**src/rtl/prio_encoder_rr_pkg.sv**
```systemverilog
// Shared definitions for the registered priority / round-robin encoder:
// arbitration mode encodings, index-width helper and one-hot builder.
package enc_pkg;

  localparam int FIXED_PRIO  = 0;
  localparam int ROUND_ROBIN = 1;
  localparam int MAX_N       = 1024;

  function automatic int idx_width(input int n);
    return (n > 1) ? $clog2(n) : 1;
  endfunction

  function automatic logic [MAX_N-1:0] onehot_of(input int idx, input int n);
    logic [MAX_N-1:0] v;
    v = '0;
    if (idx >= 0 && idx < n) v[idx] = 1'b1;
    return v;
  endfunction

endpackage

```
**src/rtl/prio_encoder_rr_pick.sv**
```systemverilog
// Combinational highest-set-bit finder: returns the index of the top set
// bit of i_vec and whether any bit is set.
module prio_pick #(
  parameter int N = 8,
  parameter int W = 3
) (
  input  logic [N-1:0] i_vec,
  output logic [W-1:0] o_idx,
  output logic         o_any
);

  always_comb begin
    o_idx = '0;
    o_any = 1'b0;
    for (int i = 0; i < N; i++) begin
      if (i_vec[i]) begin
        o_idx = W'(i);
        o_any = 1'b1;
      end
    end
  end

endmodule

```
**src/rtl/prio_encoder_rr.sv**
```systemverilog
// Registered N-to-index encoder with sticky request capture, fixed-priority
// or round-robin selection, and a valid/ready output handshake.
module prio_encoder_rr
  import enc_pkg::*;
#(
  parameter int N       = 8,
  parameter int RR_MODE = FIXED_PRIO
) (
  input  logic                      clk,
  input  logic                      rst,
  input  logic                      en,
  input  logic [N-1:0]              d,
  output logic [idx_width(N)-1:0]   o,
  output logic                      o_valid,
  input  logic                      o_ready,
  output logic                      busy,
  output logic                      ovf,
  input  logic                      ovf_clr
);

  localparam int W = idx_width(N);

  logic [N-1:0] r_pend;
  logic [W-1:0] r_o;
  logic         r_valid;
  logic         r_ovf;

  logic [W-1:0] w_sel;
  logic         w_any;
  logic         w_ld;
  logic [N-1:0] w_ld_mask;
  logic [N-1:0] w_cap;
  logic [N-1:0] w_pend_nxt;
  logic         w_ovf_set;

  generate
    if (RR_MODE == ROUND_ROBIN) begin : g_rr
      logic [W-1:0] r_ptr;
      logic [N-1:0] w_above;
      logic [N-1:0] w_rev_above;
      logic [N-1:0] w_rev_all;
      logic [W-1:0] w_idx_above;
      logic [W-1:0] w_idx_all;
      logic         w_hit_above;
      logic         w_hit_all;

      // Bit-reversal turns "highest set" into "lowest set", so each picker
      // finds the first pending index scanning upward.
      for (genvar g = 0; g < N; g++) begin : g_bits
        assign w_above[g]     = r_pend[g] && (W'(g) > r_ptr);
        assign w_rev_above[g] = w_above[N-1-g];
        assign w_rev_all[g]   = r_pend[N-1-g];
      end

      prio_pick #(.N(N), .W(W)) u_pick_above (
        .i_vec (w_rev_above),
        .o_idx (w_idx_above),
        .o_any (w_hit_above)
      );

      prio_pick #(.N(N), .W(W)) u_pick_wrap (
        .i_vec (w_rev_all),
        .o_idx (w_idx_all),
        .o_any (w_hit_all)
      );

      assign w_any = w_hit_all;
      assign w_sel = w_hit_above ? (W'(N-1) - w_idx_above)
                                 : (W'(N-1) - w_idx_all);

      always_ff @(posedge clk or posedge rst) begin
        if (rst)       r_ptr <= W'(N-1);
        else if (w_ld) r_ptr <= w_sel;
      end
    end else begin : g_fixed
      prio_pick #(.N(N), .W(W)) u_pick (
        .i_vec (r_pend),
        .o_idx (w_sel),
        .o_any (w_any)
      );
    end
  endgenerate

  assign w_ld       = (!r_valid || o_ready) && w_any;
  assign w_ld_mask  = w_ld ? N'(onehot_of(int'(w_sel), N)) : '0;
  assign w_cap      = en ? d : '0;
  // A bit being issued and re-requested on the same edge stays pending.
  assign w_pend_nxt = (r_pend & ~w_ld_mask) | w_cap;
  assign w_ovf_set  = |(w_cap & r_pend & ~w_ld_mask);

  always_ff @(posedge clk or posedge rst) begin
    if (rst) begin
      r_pend  <= '0;
      r_o     <= '0;
      r_valid <= 1'b0;
      r_ovf   <= 1'b0;
    end else begin
      r_pend <= w_pend_nxt;
      if (w_ld) begin
        r_o     <= w_sel;
        r_valid <= 1'b1;
      end else if (r_valid && o_ready) begin
        r_valid <= 1'b0;
      end
      if (w_ovf_set)    r_ovf <= 1'b1;
      else if (ovf_clr) r_ovf <= 1'b0;
    end
  end

  assign o       = r_o;
  assign o_valid = r_valid;
  assign busy    = w_any || r_valid;
  assign ovf     = r_ovf;

endmodule
```
**config.mk**
```make
export PLATFORM = asap7
export DESIGN_NAME = prio_encoder_rr
export DESIGN_NICKNAME = d
export VERILOG_FILES = /design/src/rtl/prio_encoder_rr_pkg.sv /design/src/rtl/prio_encoder_rr_pick.sv /design/src/rtl/prio_encoder_rr.sv
export SDC_FILE = /design/constraint.sdc
export NUM_CORES = 1
export LEC_CHECK = 0
export ABC_AREA = 1
export ABC_CLOCK_PERIOD_IN_PS = 360
export BUFFER_PORTS_ARGS = -buffer_cell BUFx2_ASAP7_75t_R
export CORE_MARGIN = 1.5
export CORE_UTILIZATION = 59
export CORNER = TC
export CTS_CLUSTER_DIAMETER = 10
export DETAILED_ROUTE_END_ITERATION = 10
export PLACE_DENSITY_LB_ADDON = 0.12
export SLEW_MARGIN = 20
export SYNTH_ARGS = -nofsm -noshare
export SYNTH_HDL_FRONTEND = slang
export SYNTH_SLANG_ARGS = --single-unit
export TNS_END_PERCENT = 20
```
**constraint.sdc**
```tcl
# times in ps, capacitances in fF
create_clock -name clk -period 360 [get_ports clk]
set_input_delay 54 -clock clk [delete_from_list [all_inputs] [get_ports clk]]
set_output_delay 54 -clock clk [all_outputs]
set_load 2 [all_outputs]
```
==> metrics.txt, run 1 <==
status complete, no violations; Synth cell types 21; DR WL/cell 1.45 um; H-Tree Depth 1; cell area after synthesis between 10 and 15 um^2; warnings from Yosys 1; DR pass1 iterations 2; compound-gate portion of the synthesized area 21.2%; CTS Hold Buffers Added 0; Die H 7.76 um; Final Instance Area 16.3 um^2; Clk Latency, worst-skew pair 43 ps; Max-Cap Viols 0; Post-CTS Repair Setup Buffers 0; Crit path largest cell delay 92 ps; min-delay worst type input port to register; worst path buffer plus inverter count 1; data required time of the worst path 306 ps; Critical Path Source r_pend[5]; Clk pin slew, worst setup/hold paths ~26 ps; total gr overflow 0; Synth Area per Inst 0.125 um^2; Tightest Pin Transition 111 ps; fillers 122; root buf cell BUFx2; antenna diode count 0; fin crit period 307 ps; Clock Tree Buf Depth 2; RSZ-0062 raised after global routing false; GPL Wtd Cong 0.517; pin count of the biggest net entering global routing 14; XOR/XNOR share of the synthesized area 0%; skew final 3.56 ps; vias in the first global route ~1000; CTS resizes 0; Synth top area share 36.9%; FMAX between 3000 and 4000 MHz; Worst setup SP type register; CP Cell Sequence NAND2x2 > NOR2x2 > AND2x2 > NAND2x1 > BUFx2; sequential share of the synthesized area about 37%; Die W 7.76 um; kind of critical path register to output pin; WP data arrival 253 ps; Post-Synthesis Cells 107; Nets 153; Max IR drop VDD approximately 2.3 mV; # rows 17; Initial DRC Count 19; initial core utilization 62.0%; WL final between 200 and 300 um; core area 21.6 um^2; R2R Path Start r_pend[5]; first-pass GRT wire length approximately 430 um; Layout area overhead 21.7%; Leak 0.0105 uW; CP max FO 6; port bufs 18; Die Area 60.2 um^2; largest family of logic cells by synthesized area simple AND/OR/NAND/NOR gates; endpoint class of the critical path output pin; Final ANT Viol Nets 0; cell family with most CP delay simple AND/OR/NAND/NOR gates; Vias per Instance ~5.6; simple-gate share of the synthesized area 33.5%; Slowest-stage cell, CP DFFASRHQNx1; Tot GR Track Use 5.60%; hpwl dp 212 um; DRC errors left 0; CTS tree built; Final Hold Vio Count 0; Yosys reg bits 13; commonest non-fill, non-tap cell in the layout BUFx2; I/O pin total 19; top cell type by total area after synthesis DFFASRHQNx1; cts bufs inserted 3; Setup TNS 0 ps; dpl cell area between 15 and 20 um^2; Synth area leaders DFFASRHQNx1 (37%), NAND2x1 (12%), OAI21x1 (7.0%); Slew Limit Fails 0; ratio of cells with drive above 1 in the final layout 24.5%; Hold Startpoint d[7]; Via Count 977; setup violators final 0; CTS Sinks 13; period utilisation layout a little under nine tenths; area share of fa/ha/maj cells after synthesis 0%; Power Density 6590 nW/um^2; commonest cells after routing, fill and taps aside BUFx2 (22), INVx1 (20), NAND2x1 (19), DFFASRHQNx1 (13), TIEHIx1 (13); Slew headroom 65.3%
power by group:
part | internal, uW | switching (uW)
combinational | 12.9 | 21.4
sequential | 42.6 | 4.79
clock | 11.3 | 14.4
total | 66.7 | 40.6
worst reg2reg max path, stage delays in order (launching register included):
cell         delay (ps)
DFFASRHQNx1          91
NAND2x2              24
NOR2x2               24
AOI21x1              30
NAND2x2              32
OAI21x1              15
NAND2x1              18
NOR2x1               17
NAND2x2              14
cell usage after synthesis:
| cell type | instances |
|---|---|
| AND2x2 | 4 |
| AND3x1 | 5 |
| AO21x1 | 3 |
| AO22x1 | 5 |
| AOI21x1 | 4 |
| BUFx2 | 1 |
| BUFx6f | 1 |
| DFFASRHQNx1 | 13 |
| INVx1 | 20 |
| NAND2x1 | 19 |
| NAND2x2 | 4 |
| NOR2x1 | 7 |
| NOR2x2 | 1 |
| NOR3x1 | 1 |
| OA211x2 | 1 |
| OA21x2 | 1 |
| OA22x2 | 1 |
| OAI21x1 | 8 |
| OAI22x1 | 1 |
| OR3x1 | 6 |
| TIEHIx1 | 1 |
stage by stage:
step                hold slack (ps)  power, uW  utilization, %  cells  setup slack, ps
finish                         29.9        107            75.5    173             52.6
global route                   28.7        111            75.5    173             44.4
CTS                            30.8        107            75.5    173             53.0
detailed placement             69.1       82.7            74.1    169             83.4
global placement               69.2       82.1            74.1    169             85.3
floorplan                      59.6       76.9               -    119              116
cells by family (layout without fill, tap and decap cells):
group,after synthesis,in the layout
compound gates,24,24
simple gates,47,47
flops,13,13
other cells,1,13
buf+inv,22,42
area by class of cell:
cell class / count / area, um^2 / share of cell area [%]
Timing Repair Buffer: 18 / 1.31 / 8.06
Inverter: 20 / 0.875 / 5.38
Sequential cell: 13 / 4.93 / 30.3
Tie cell: 13 / 0.569 / 3.49
Multi-Input combinational cell: 71 / 7.30 / 44.9
Tap cell: 34 / 0.991 / 6.09
Clock buffer: 4 / 0.292 / 1.79
registers in the layout (all words and copies together), names as in the netlist:
name and cells:
ovf 1, o_valid 1, r_pend 8, o 3
path summary, 6_finish.rpt:
kind / endpoint / slack, ps / cells after the start
max: busy / 53 / 5
min: r_pend[7] / 30 / 3
max reg2reg: ovf / 80 / 8
min reg2reg: o[2] / 69 / 2
max in group asynchronous: r_pend[2] / 302 / 2
min in group asynchronous: o[0] / 32 / 2
metal layers:
metal  vias up  routed length [um]  GRT usage [%]
M1         392                   -              -
M6           0                   0              0
M7           -                   0              0
M4          13                  19           1.18
M2         522                  87           10.5
M3          50                 124           12.0
M5           0                  19           3.53
No activity file was read; power rests on OpenSTA's default activity.
==> inputs of run 2 (changes only) <==
--- a/config.mk
+++ b/config.mk
@@ -13,6 +13,7 @@
 export CORNER = TC
 export CTS_CLUSTER_DIAMETER = 10
 export DETAILED_ROUTE_END_ITERATION = 10
+export GPL_ROUTABILITY_DRIVEN = 0
 export PLACE_DENSITY_LB_ADDON = 0.12
 export SLEW_MARGIN = 20
 export SYNTH_ARGS = -nofsm -noshare
==> constraint.sdc (replaced) <==
# times in ps, capacitances in fF
create_clock -name clk -period 360 [get_ports clk]
set_input_delay 0 -clock clk [delete_from_list [all_inputs] [get_ports clk]]
set_output_delay 0 -clock clk [all_outputs]
set_load 2 [all_outputs]
==> metrics.txt, run 2 (synthesis results as in run 1) <==
vias in the first global route 1134; skew final 3.14 ps; endpoint class of the critical path register; Vias per Instance 5.55; initial core utilization between 60% and 70%; WP data arrival 307 ps; CTS tree built; Die W 7.76 um; Die H 7.76 um; Nets between 150 and 200; Slew headroom approximately 66%; Post-CTS Repair Setup Buffers 0; R2R Path End ovf; status complete, no violations; Tightest Pin Transition 110 ps; I/O pin total 19; cts bufs inserted 3; pin count of the biggest net entering global routing 14; setup violators final 0; CTS Sinks 13; Clock Tree Buf Depth 2; RSZ-0062 raised after global routing false; Leak 0.0127 uW; Hold Startpoint o_ready; min-delay worst type input port to register; fillers around 110; Die Area roughly 60 um^2; antenna diode count 0; DRC errors left 0; Total Power 112 uW; Clk pin slew, worst setup/hold paths 23 ps; H-Tree Depth 1; Layout area overhead 35.9%; Max IR drop VDD approximately 2.4 mV; Initial DRC Count 36; Reg with most FFs r_pend; DR WL M3 153 um; total gr overflow 0; Critical Path Source r_pend[5]; core area 21.6 um^2; WL final 290 um; Slew Limit Fails 0; # rows 17; M4 Wirelength approximately 23 um; Power Density 6190 nW/um^2; commonest non-fill, non-tap cell in the layout BUFx2; first-pass GRT wire length ~490 um; Setup TNS 0 ps; root buf cell BUFx2; reg2reg setup slack 78 ps; Final Hold Vio Count 0; Hold Crit Endpoint o_valid; CP max FO 6; period utilisation layout 78.3%; dpl cell area roughly 16 um^2; data required time of the worst path between 300 and 400 ps; Tot GR Track Use under 10%; max FFs per register 8; port bufs 18; Reg2Reg Depth 8; R2R Path Start r_pend[5]; Via Count 1105; DR pass1 iterations 4; hpwl dp between 200 and 250 um; Clk Latency, worst-skew pair 42 ps; DR WL/cell between 1 and 1.5 um; Worst Hold Depth 4; Worst setup SP type register; kind of critical path register to register; Final Instance Area 18.2 um^2; FMAX 3550 MHz; fin crit period 282 ps; commonest cells after routing, fill and taps aside BUFx2 (48), INVx1 (20), NAND2x1 (19), DFFASRHQNx1 (13), TIEHIx1 (13); Final ANT Viol Nets 0; ratio of cells with drive above 1 in the final layout 36.4%; Max-Cap Viols 0; M2 WL 93 um
run 2: worst max path at each step:
stage | end | slack, ps | cells past startpoint
6_report | ovf | 78 | 8
3_5_place_dp | ovf | 83 | 8
2_1_floorplan | ovf | 116 | 8
5_1_grt | ovf | 72 | 8
3_3_place_gp | ovf | 85 | 8
4_1_cts | ovf | 80 | 8
run 2: critical path, cell delays in order, from the launching register on:
cell	delay (ps)
DFFASRHQNx1	90
NAND2x2	24
NOR2x2	23
AOI21x1	30
NAND2x2	31
OAI21x1	15
NAND2x1	18
NOR2x1	17
NAND2x2	14
run 2: metrics by stage:
step / instances / worst slack (ps) / hold WS [ps] / util, %
after floorplan: 119 / 116 / 5.61 / -
after global placement: 169 / 85.3 / 25.9 / 74.1
after detailed placement: 169 / 83.4 / 26.3 / 74.1
after CTS: 198 / 79.9 / 0.818 / 83.9
after global routing: 199 / 72.0 / 3.18 / 84.2
final: 199 / 78.0 / 2.21 / 84.2
run 2: power by group:
part / internal (uW) / switching, uW / total (uW) / leakage (uW)
sequential: 42.6 / 4.77 / 47.4 / 0.00257
combinational: 16.8 / 23.1 / 39.9 / 0.00985
clock: 11.3 / 13.9 / 25.2 / 0.000273
total: 70.6 / 41.8 / 112 / 0.0127
run 2: layout make-up:
cell class	instances	area, um^2	share of cell area [%]
inverters	20	0.875	4.82
clock buffers	4	0.292	1.61
well taps	34	0.991	5.46
flip-flops and latches	13	4.93	27.1
repair buffers	44	3.21	17.7
multi-input cells	71	7.30	40.2
tie cells	13	0.569	3.13
run 2: metal layers:
layer	GRT usage (%)	share of wire (%)	vias to the layer above
M5	3.39	6.9	0
M1	-	-	444
M6	0	0	0
M7	0	0	-
M3	14.7	53	66
M4	1.04	7.9	18
M2	12.0	32	577
run 2: what timing repair did:
| action | CTS | global route |
|---|---|---|
| resized for setup | 0 | 0 |
| endpoints found under the hold margin | 21 | 1 |
| hold buffers | 25 | 1 |
==> inputs of run 3 (changes only) <==
--- a/config.mk
+++ b/config.mk
@@ -6,10 +6,10 @@
 export NUM_CORES = 1
 export LEC_CHECK = 0
 export ABC_AREA = 1
-export ABC_CLOCK_PERIOD_IN_PS = 360
+export ABC_CLOCK_PERIOD_IN_PS = 230
 export BUFFER_PORTS_ARGS = -buffer_cell BUFx2_ASAP7_75t_R
 export CORE_MARGIN = 1.5
-export CORE_UTILIZATION = 59
+export CORE_UTILIZATION = 50
 export CORNER = TC
 export CTS_CLUSTER_DIAMETER = 10
 export DETAILED_ROUTE_END_ITERATION = 10
==> constraint.sdc (replaced) <==
# times in ps, capacitances in fF
create_clock -name clk -period 230 [get_ports clk]
set_input_delay 0 -clock clk [delete_from_list [all_inputs] [get_ports clk]]
set_output_delay 0 -clock clk [all_outputs]
set_load 2 [all_outputs]
==> metrics.txt, run 3 (synthesis results as in run 1) <==
M4 Wirelength ~25 um; Place WS -26.2 ps; WL final 322 um; Nets approximately 200; commonest cells after routing, fill and taps aside BUFx2 (41), BUFx3 (25), INVx1 (20), NAND2x1 (18); fin crit period 258 ps; Power Internal 128 uW; Leak 0.0168 uW; vias in the first global route 1240; pin count of the biggest net entering global routing 14; Die Area 66.8 um^2; Reg with most FFs r_pend; Gate power share 43.6%; cts bufs inserted 3; Tightest Pin Transition 112 ps; Die W 8.17 um; min-delay worst type input port to register; # rows 18; Slew Limit Fails 0; failing checks negative setup slack; RSZ-0062 raised after global routing true; Power Density 9740 nW/um^2; DR top layer M5; Setup TNS -188 ps; FMAX 3880 MHz; CP max FO 4; first-pass GRT wire length 519 um; Final Instance Area 20.5 um^2; M2 WL 114 um; DR WL M3 164 um; Final Hold Vio Count 0; data required time of the worst path 259 ps; core area 24.9 um^2; Worst setup SP type register; Final ANT Viol Nets 0; max FFs per register 8; root buf cell BUFx2; Via Count 1234; endpoint class of the critical path register; switching part of the total 35.8%; Tot GR Track Use 5.86%; commonest non-fill, non-tap cell in the layout BUFx2; kind of critical path register to register; CTS tree built; Clk pin slew, worst setup/hold paths about 28 ps; total gr overflow 0; CTS Sinks 13; WP data arrival ~290 ps; setup violators final 10; antenna diode count 0; DRC errors left 0; P_sw 71.7 uW; Vias per Instance 5.53; part of the power in registers a little over a third; Max-Cap Viols 0; skew final 4.47 ps; Clk Latency, worst-skew pair between 40 and 50 ps; H-Tree Depth 1; DR pass1 iterations 2; Setup WS post-layout -27.9 ps; DR WL/cell roughly 1.4 um; Clock power frac roughly a fifth; Max IR drop VDD about 4.5 mV; dpl cell area between 15 and 20 um^2; Slew headroom 65.0%; status finished, violations left; period utilisation layout 112%; initial core utilization a little over half; port bufs 18; I/O pin total 19; ratio of cells with drive above 1 in the final layout 44.4%; Initial DRC Count 4; Die H 8.17 um; Layout area overhead 53.7%; Clock Tree Buf Depth 2; hpwl dp 223 um
run 3: changes by cell type in the layout (fill, tap and decap cells not counted):
cell     before  now
BUFx3         0   25
BUFx6f        0    4
NAND2x1      19   18
BUFx2        48   41
NAND2x2       4    5
run 3: layer usage:
layer	up-vias	GRT usage, %
M7	-	0
M6	0	0
M5	0	2.79
M4	17	1.46
M3	87	12.9
M2	642	11.3
M1	488	-
run 3: what timing repair did:
item,CTS,global route
hold buffers,20,0
endpoints found under the setup margin,10,10
cloned,0,0
resized for setup,1,3
pin swaps,15,6
setup buffers,4,2
endpoints found under the hold margin,22,0
run 3: final timing paths:
kind	startpoint	end	slack [ps]	cells past startpoint
min	o_ready	o_valid	1	4
min in group asynchronous	rst	o[0]	12	4
max	r_pend[5]	ovf	-28	8
max in group asynchronous	rst	r_pend[2]	190	4
max reg2reg	r_pend[5]	ovf	-28	8
min reg2reg	o[2]	o[2]	68	2
run 3: power groups by stage:
stage | clock network (uW) | registers [uW] | logic (uW)
floorplan | 0 | 72.9 | 47.5
global placement | 0 | 74.4 | 70.9
detailed placement | 0 | 74.6 | 71.3
CTS | 39.7 | 72.2 | 81.0
global route | 41.9 | 72.7 | 90.4
finish | 40.4 | 72.3 | 87.3
run 3: cell type report:
cell class	count	area, um^2
Multi-Input combinational cell	71	7.36
Tie cell	13	0.569
Tap cell	36	1.05
Timing Repair Buffer	66	5.47
Sequential cell	13	4.93
Fill cell	112	4.39
Clock buffer	4	0.292
Inverter	20	0.875
run 3: worst max-delay path, cell delays in order, from the launching register on:
cell	delay [ps]
DFFASRHQNx1	81
AND2x2	32
NAND2x1	16
AOI21x1	26
NAND2x2	27
OAI21x1	14
NAND2x1	14
NOR2x1	17
NAND2x2	14
run 3: through the flow:
step / hold WS [ps] / instances / utilization, % / total power (uW)
finish: 1.02 / 223 / 82.4 / 200
global route: 1.28 / 223 / 82.4 / 205
CTS: 0.949 / 221 / 81.0 / 193
detailed placement: 25.5 / 193 / 72.5 / 146
global placement: 25.2 / 193 / 72.5 / 145
floorplan: 5.61 / 119 / - / 120
